$ cat src/rtl/aes_ti_pkg.sv
// ---------------------------------------------------------------------------
// aes_ti_pkg
//   Shared types and helpers for the two-share threshold AES datapath.
//   - block_t / column_t / byte_t     : 128/32/8-bit state containers
//   - block_bytes_t                   : byte view of a block, byte 0 = [127:120]
//   - state_e                         : MixColumns stage FSM states
//   - byte_idx / sr_src_idx           : FIPS-197 byte index helpers
//   - shift_rows                      : ShiftRows permutation (used when
//                                       MC_SHIFTROWS_EN folds it into capture)
//   - get_column / put_column         : column extract / insert
//   - xtime / mix_column              : GF(2^8) column MixColumns
// ---------------------------------------------------------------------------
package aes_ti_pkg;

  localparam int BYTE_W    = 8;
  localparam int NUM_ROWS  = 4;
  localparam int NUM_COLS  = 4;
  localparam int NUM_BYTES = NUM_ROWS * NUM_COLS;

  typedef logic [127:0]       block_t;
  typedef logic [31:0]        column_t;
  typedef logic [BYTE_W-1:0]  byte_t;
  typedef logic [1:0]         col_idx_t;

  // Packed with ascending byte index so element 0 lands on bits [127:120].
  typedef logic [0:NUM_BYTES-1][BYTE_W-1:0] block_bytes_t;

  localparam col_idx_t COL_FIRST = 2'd0;
  localparam col_idx_t COL_LAST  = 2'd3;

  typedef enum logic [1:0] {
    ST_IDLE = 2'd0,
    ST_BUSY = 2'd1,
    ST_DONE = 2'd2
  } state_e;

  // Byte index of (row r, column c).
  function automatic logic [3:0] byte_idx(input int r, input int c);
    return 4'(NUM_ROWS * c + r);
  endfunction

  // Source byte for ShiftRows output (row r, column c): row r rotated left by r.
  function automatic logic [3:0] sr_src_idx(input int r, input int c);
    return byte_idx(r, (c + r) % NUM_COLS);
  endfunction

  function automatic block_t shift_rows(input block_t b);
    block_bytes_t src;
    block_bytes_t dst;
    src = b;
    dst = '0;
    for (int r = 0; r < NUM_ROWS; r++) begin
      for (int c = 0; c < NUM_COLS; c++) begin
        dst[byte_idx(r, c)] = src[sr_src_idx(r, c)];
      end
    end
    return dst;
  endfunction

  function automatic column_t get_column(input block_t b, input col_idx_t c);
    column_t col;
    col = '0;
    case (c)
      2'd0: col = b[127:96];
      2'd1: col = b[95:64];
      2'd2: col = b[63:32];
      2'd3: col = b[31:0];
      default: col = '0;
    endcase
    return col;
  endfunction

  function automatic block_t put_column(input block_t b, input col_idx_t c,
                                        input column_t v);
    block_t res;
    res = b;
    case (c)
      2'd0: res[127:96] = v;
      2'd1: res[95:64]  = v;
      2'd2: res[63:32]  = v;
      2'd3: res[31:0]   = v;
      default: res = b;
    endcase
    return res;
  endfunction

  // Multiply by x in GF(2^8) with the AES polynomial.
  function automatic byte_t xtime(input byte_t a);
    return {a[6:0], 1'b0} ^ (a[7] ? 8'h1b : 8'h00);
  endfunction

  // MixColumns on one column; row 0 is the most significant byte. Linear, so
  // it can be applied to each share independently.
  function automatic column_t mix_column(input column_t x);
    byte_t a0, a1, a2, a3;
    byte_t b0, b1, b2, b3;
    a0 = x[31:24];
    a1 = x[23:16];
    a2 = x[15:8];
    a3 = x[7:0];
    b0 = xtime(a0) ^ xtime(a1) ^ a1 ^ a2 ^ a3;
    b1 = a0 ^ xtime(a1) ^ xtime(a2) ^ a2 ^ a3;
    b2 = a0 ^ a1 ^ xtime(a2) ^ xtime(a3) ^ a3;
    b3 = xtime(a0) ^ a0 ^ a1 ^ a2 ^ xtime(a3);
    return {b0, b1, b2, b3};
  endfunction

endpackage

$ cat src/rtl/mc_column_share.sv
// ---------------------------------------------------------------------------
// mc_column_share
//   Per-share column datapath: MixColumns (or bypass in the last round)
//   followed by the round-key column XOR. Purely combinational.
//   Ports:
//     col_in     in  32  working-state column of this share
//     key_in     in  32  round-key column of this share
//     last_round in  1   1 = skip MixColumns
//     col_out    out 32  next-round column of this share
// ---------------------------------------------------------------------------
module mc_column_share
  import aes_ti_pkg::*;
(
  input  column_t col_in,
  input  column_t key_in,
  input  logic    last_round,
  output column_t col_out
);

  column_t mixed;

  assign mixed   = last_round ? col_in : mix_column(col_in);
  assign col_out = mixed ^ key_in;

endmodule

$ cat src/rtl/mix_columns_ctrl.sv
// ---------------------------------------------------------------------------
// mix_columns_ctrl
//   Column-serial MixColumns/AddRoundKey stage for the two-share threshold
//   AES datapath. Captures both state shares and both key shares, then
//   processes one column per cycle (4 cycles) and holds the two result shares
//   on a valid/ready handshake. Shares never mix.
//   Ports:
//     ClkxCI        in  1    clock, rising edge
//     RstxRI        in  1    asynchronous active-high reset
//     InValidxSI    in  1    upstream block valid
//     InReadyxSO    out 1    stage idle, can accept
//     LastRoundxSI  in  1    sampled with the block, 1 = bypass MixColumns
//     S0xDI, S1xDI  in  128  state shares after SubBytes
//     K0xDI, K1xDI  in  128  round-key shares
//     OutValidxSO   out 1    result valid
//     OutReadyxSI   in  1    downstream accepts result
//     Q0xDO, Q1xDO  out 128  registered result shares
//   Configuration:
//     MC_SHIFTROWS_EN  defined   -> ShiftRows applied to the state at capture
//                      undefined -> state captured unpermuted
// ---------------------------------------------------------------------------
module mix_columns_ctrl
  import aes_ti_pkg::*;
(
  input  logic   ClkxCI,
  input  logic   RstxRI,
  input  logic   InValidxSI,
  output logic   InReadyxSO,
  input  logic   LastRoundxSI,
  input  block_t S0xDI,
  input  block_t S1xDI,
  input  block_t K0xDI,
  input  block_t K1xDI,
  output logic   OutValidxSO,
  input  logic   OutReadyxSI,
  output block_t Q0xDO,
  output block_t Q1xDO
);

  state_e   state_q, state_d;
  col_idx_t col_q;
  logic     last_q;
  block_t   s0_q, s1_q, k0_q, k1_q;
  block_t   q0_q, q1_q;
  logic     accept;
  block_t   s0_cap, s1_cap;
  column_t  col0_out, col1_out;

  assign accept = (state_q == ST_IDLE) && InValidxSI;

`ifdef MC_SHIFTROWS_EN
  // Working byte (r, c) takes input byte (r, (c+r) mod 4); key is untouched.
  assign s0_cap = shift_rows(S0xDI);
  assign s1_cap = shift_rows(S1xDI);
`else
  assign s0_cap = S0xDI;
  assign s1_cap = S1xDI;
`endif

  // ---------------------------------------------------------------- FSM ---
  // NOTE: sequential state uses non-blocking assignments so every register
  // samples pre-edge values regardless of process evaluation order.
  always_ff @(posedge ClkxCI or posedge RstxRI) begin
    if (RstxRI) state_q <= ST_IDLE;
    else        state_q <= state_d;
  end

  // NOTE: state_d gets a default before the case so no path leaves it
  // unassigned, which would otherwise infer a latch.
  always_comb begin
    state_d = state_q;
    case (state_q)
      ST_IDLE: if (InValidxSI)         state_d = ST_BUSY;
      ST_BUSY: if (col_q == COL_LAST)  state_d = ST_DONE;
      ST_DONE: if (OutReadyxSI)        state_d = ST_IDLE;
      default:                         state_d = ST_IDLE;
    endcase
  end

  // Outputs decode only the state register: no input-to-output comb path.
  always_comb begin
    InReadyxSO  = 1'b0;
    OutValidxSO = 1'b0;
    case (state_q)
      ST_IDLE: InReadyxSO  = 1'b1;
      ST_DONE: OutValidxSO = 1'b1;
      default: ;
    endcase
  end

  // ----------------------------------------------------------- datapath ---
  mc_column_share u_share0 (
    .col_in     (get_column(s0_q, col_q)),
    .key_in     (get_column(k0_q, col_q)),
    .last_round (last_q),
    .col_out    (col0_out)
  );

  mc_column_share u_share1 (
    .col_in     (get_column(s1_q, col_q)),
    .key_in     (get_column(k1_q, col_q)),
    .last_round (last_q),
    .col_out    (col1_out)
  );

  // All working, key and output registers are cleared on reset so an aborted
  // block leaves no share material behind.
  always_ff @(posedge ClkxCI or posedge RstxRI) begin
    if (RstxRI) begin
      col_q  <= COL_FIRST;
      last_q <= 1'b0;
      s0_q   <= '0;
      s1_q   <= '0;
      k0_q   <= '0;
      k1_q   <= '0;
      q0_q   <= '0;
      q1_q   <= '0;
    end else if (accept) begin
      col_q  <= COL_FIRST;
      last_q <= LastRoundxSI;
      s0_q   <= s0_cap;
      s1_q   <= s1_cap;
      k0_q   <= K0xDI;
      k1_q   <= K1xDI;
    end else if (state_q == ST_BUSY) begin
      // Counter wraps from 3 back to 0 on the final column.
      col_q <= col_q + 2'd1;
      q0_q  <= put_column(q0_q, col_q, col0_out);
      q1_q  <= put_column(q1_q, col_q, col1_out);
    end
  end

  assign Q0xDO = q0_q;
  assign Q1xDO = q1_q;

endmodule
$ cat config.mk
export PLATFORM = asap7
export DESIGN_NAME = mix_columns_ctrl
export DESIGN_NICKNAME = d
export VERILOG_FILES = /design/src/rtl/aes_ti_pkg.sv /design/src/rtl/mc_column_share.sv /design/src/rtl/mix_columns_ctrl.sv
export SDC_FILE = /design/constraint.sdc
export NUM_CORES = 2
export LEC_CHECK = 0
export BUFFER_PORTS_ARGS = -buffer_cell BUFx2_ASAP7_75t_R
export CORE_ASPECT_RATIO = 0.8
export CORE_UTILIZATION = 45
export CORNER = TC
export DETAILED_ROUTE_END_ITERATION = 10
export PLACE_DENSITY = 0.67
export SLEW_MARGIN = 10
export SYNTH_ARGS = -nofsm -noshare
export SYNTH_HDL_FRONTEND = slang
export SYNTH_SLANG_ARGS = --single-unit
$ cat constraint.sdc
# times in ps, capacitances in fF
create_clock -name ClkxCI -period 3970 [get_ports ClkxCI]
set_input_delay 397 -clock ClkxCI [delete_from_list [all_inputs] [get_ports ClkxCI]]
set_output_delay 397 -clock ClkxCI [all_outputs]
set_load 2 [all_outputs]
Yosys cells after proc, flatten, opt, wreduce, memory -nomap -nowiden

Index checks and enable logic that the tools add are counted.

Register bits after elaboration: 773
Output and inout port bits: 258
Word-level logic and storage cells: 98

$add $sub $neg: 1
Equality and inequality tests: 8
Multiplexer cells: 22
Bitwise gates (word level): 43
Reduce and logical (&&, ||, !) cells: 9

Operators by type and width:

| kind                                          | number |
|---|---|
| case mux 32 bit (4 select lines)              | 4 |
| XOR 8 bit                                     | 38 |
| two-way mux 32 bit                            | 2 |
| XOR 32 bit                                    | 2 |
| two-way mux 5 bit                             | 8 |
| XOR 8 x 5 -> 8 bit                            | 2 |
| AND reduction 3 bit                           | 5 |
| two-way mux 2 bit                             | 5 |
| == test 2 bit, second input constant          | 3 |
| != test 2 bit, second input constant          | 3 |
| case mux 2 bit (3 select lines)               | 1 |
| == test 2 x 1 -> 1 bit, second input constant | 2 |
| logical NOT 2 bit                             | 2 |
| adder 2 x 1 -> 2 bit, second input constant   | 1 |
| two-way mux 1 bit                             | 2 |
| nonzero test 2 bit                            | 1 |
| logical AND 1 bit                             | 1 |
| NOT 1 bit                                     | 1 |

Longest topological paths before layout

Word-level depth: 10
Mapped depth: 12
Gate-level depth less buffers: 7

Cells and area by module

Synthesis repeated with hierarchy kept, for this count alone.

Cell total of the unflattened synthesis: 4095
Area, all modules: 608.657 um2

By module, submodules not included:

| module           | instances | cells each | area an instance (um2) | sequential area each (um2) |
|---|---|---|---|---|
| mix_columns_ctrl | 1         | 3673       | 549.083                | 293.029 |
| mc_column_share  | 2         | 211        | 29.787                 | 0.000 |

Least setup slack after synthesis

No wires, ideal clock.

Path kind: input -> register
From: input InValidxSI
To: register last_q
Arrival: 573.7 ps
Data required time: 3951.2 ps
Setup slack: 3377.4 ps
Stages: 6
Path buffers: 4
Path through: BUFx2 > NAND2x1 > BUFx2 > BUFx2 > BUFx2 > OA21x2

Longest elaborated chain between the ends: 1

RTL lines:

| what                 | RTL line                | text |
|---|---|---|
| from (decl)          | mix_columns_ctrl.sv:27  | `input logic InValidxSI,` |
| logical AND 1 bit    | mix_columns_ctrl.sv:49  | `assign accept = (state_q == ST_IDLE) && InValidxSI;` |
| to (signal assigned) | mix_columns_ctrl.sv:120 | `last_q <= LastRoundxSI;` |
| to (decl)            | mix_columns_ctrl.sv:42  | `logic last_q;` |

No other way between the ends.
A chain may end at the register's enable or synchronous reset.

Final worst setup path

From: input InValidxSI
To: register s1_q[115]

Longest elaborated chain between the ends: 1

RTL lines:

| what                 | RTL line                | text |
|---|---|---|
| logical AND 1 bit    | mix_columns_ctrl.sv:49  |  |
| to (signal assigned) | mix_columns_ctrl.sv:122 | `s1_q <= s1_cap;` |
| to (decl)            | mix_columns_ctrl.sv:43  | `block_t s0_q, s1_q, k0_q, k1_q;` |

No other way between the ends.

==> out/metrics.cfg <==
[synth]
synth_flop_cell=DFFASRHQNx1
yosysWarnings=1
yosysSeqAreaShare_pct=45.93
synth_seq_cells=773
syn_area_per_cell_um2=0.1493
ys_top_cells_by_area=DFFASRHQNx1 (46%), OA21x2 (7.9%), XNOR2x2 (6.7%)
syn_area_um2=638.1
yosysUniqueCellTypes=28
synthTopCellsByCount=DFFASRHQNx1 (773), INVx1 (493), OA21x2 (492)
async_flop_share_pct=100.0
yosysMostFrequentCell=DFFASRHQNx1
synth_cells=4273
yosysTopAreaCellShare_pct=45.93
yosysTopAreaCell=DFFASRHQNx1

[floorplanning]
die_y_um=35.68
fp.dieW_um=44.10
coreArea_um2=1408
start_util_pct=45.30
ioPinCount=775
rows=124
die_area_um2=1573

[clock_tree]
cts_resized=0
clk_latency_ps=106
root_buffer=BUFx8
ctsHoldBuffers=0
path_clk_slew_ps=17
cts.path.max_buffers=3
cts_buffers=44
cts.sinks=773
cts_tree=built
cts_setup_buffers=0
cts.htree.levels=2

[timing]
fmax_mhz=1189
fin_crit_ps=841.3
maxSlewHeadroom_pct=-13.36
timing.hold.ws_ps=58.96
final_max_slew_viol_count=86
tns_ps=0
setup_violations=0
max_slew.worst_pin.slew_ps=362.7
clock_skew_ps=12.37
rsz0062_at_grt=false
hold_violations=0
fin_crit_sh_pct=21.19

[routing]
vias=47740
wirelength_mm=19.94
drt_iter0_drc=1428
route.detailed.drc=0
ant_nets=0
drtPass1Iterations=6
viasPerCell=8.054
post_drt_wl_per_cell_um=3.364

[flow_run]
max_cap_violations=0

[global_routing]
grt_pass1_wl_mm=27.55
grt-ovfl-total=0
grt_start_max_net_pins=184
grt_pass1_vias=40620
grt_util_all_layers_pct=14.66

[critical_path]
cp.required_ps=4041
worstReg2RegStart=state_q[1]
crit_buf_inv=5
critPathSlowestCell=NAND2x2
worstPathArrival_ps=912
critPathMaxFanout=108
crit_chain=BUFx5, NAND2x2, BUFx6f, BUFx24, BUFx24, BUFx6f, NOR2x1, AOI21x1
worst_setup_path_start_kind=primary input
worstSetupEndpointType=flop
slowest_delay_ps=89
cp_top_family=buffers and inverters
path_class=in2reg
critPathLaunch=InValidxSI

[final_layout]
drive_gt1_share_pct=38.10
fillers=7316
antenna-diode-count=0
fin_nets=6102
area_delta_synth_final_pct=16.00
stdcell_count=5928

[worst_hold_path]
hp-class=reg2reg
min_from=s1_q[115]

[placed_design]
io_buffers=774
dp_hpwl_mm=14.68
dp.cells=5839
gp_congestion=0.6256

[run_status]
status=finished with violations
violations=slew limit

worst reg2reg max path, delay by kind of cell (launching register included):
kind            cells  stage delay (ps)
compound gates      1               20
buf+inv             5              319
flops               1               81
simple gates        3              334
cell type report:
type                    instances  area, µm²  area share [%]
clock buffers                  58      15.95           2.155
clock inverters                20      2.143          0.2896
inverters                     494      21.75           2.939
multi-input cells            2670      298.1           40.27
flip-flops and latches        773      293.0           39.59
well taps                     311      9.069           1.225
tie cells                     773      33.81           4.568
repair buffers                829      66.30           8.957
through the flow:
step | setup WS, ps | utilization (%) | instance area [µm²]
2_1_floorplan | 1405 | - | 671.8
3_3_place_gp | 3095 | 50.93 | 717.3
3_5_place_dp | 3093 | 50.93 | 717.3
4_1_cts | 3200 | 52.22 | 735.4
5_1_grt | 3150 | 52.55 | 740.1
6_report | 3129 | 52.55 | 740.1
per-layer routing:
layer / track usage [%] / vias to the layer above / wire (µm)
M3: 26.72 / 3967 / 8812
M2: 35.01 / 26850 / 6897
M5: 5.932 / 2 / 1377
M6: 0 / 0 / 0
M4: 5.212 / 715 / 2856
M1: - / 16210 / -
M7: 0 / - / 0
cell families (layout without fill, tap and decap cells):
logic type	count (synthesis)	count (layout)	synth area share, %
AND/OR/NAND/NOR	953	953	13.08
other	1	773	0.006855
flip-flops	773	773	45.93
AO/OA/AOI/OAI	1396	1396	25.56
XOR/XNOR	321	321	8.069
buffers and inverters	829	1401	7.360
state kept, by name (all words and copies together) (netlist names):
| signal | flops |
|---|---|
| Q0xDO | 128 |
| Q1xDO | 128 |
| k0_q | 128 |
| k1_q | 128 |
| s0_q | 128 |
| s1_q | 128 |
| col_q | 2 |
| state_q | 2 |
| last_q | 1 |
final timing paths:
path	slack [ps]	end	cells after the start
max in group asynchronous	3156	s0_q[61]	6
worst min register to register	59	s1_q[115]	1
worst max register to register	3183	s1_q[115]	9
min in group asynchronous	309	Q1xDO[96]	2
worst max-delay path	3129	s1_q[115]	8
worst min-delay path	59	s1_q[115]	1
cell usage in the layout, fill, tap and decap left out, types with 11 or more instances in the layout:
| master | n |
|---|---|
| BUFx2 | 775 |
| DFFASRHQNx1 | 773 |
| TIEHIx1 | 773 |
| OA21x2 | 492 |
| INVx1 | 490 |
| NAND2x1 | 455 |
| AO21x1 | 342 |
| XNOR2x2 | 265 |
| OA211x2 | 216 |
| AND2x2 | 169 |
| AO221x1 | 166 |
| NOR2x1 | 161 |
| AND3x1 | 160 |
| AOI221x1 | 80 |
| XOR2x2 | 56 |
| BUFx16f | 41 |
| AOI211x1 | 39 |
| AO211x2 | 28 |
| AOI21x1 | 28 |
| BUFx3 | 28 |
| BUFx10 | 12 |
| INVx3 | 11 |
Power is not shown: default switching activity piles up to over one toggle a cycle in this logic, so the estimate is an artifact.
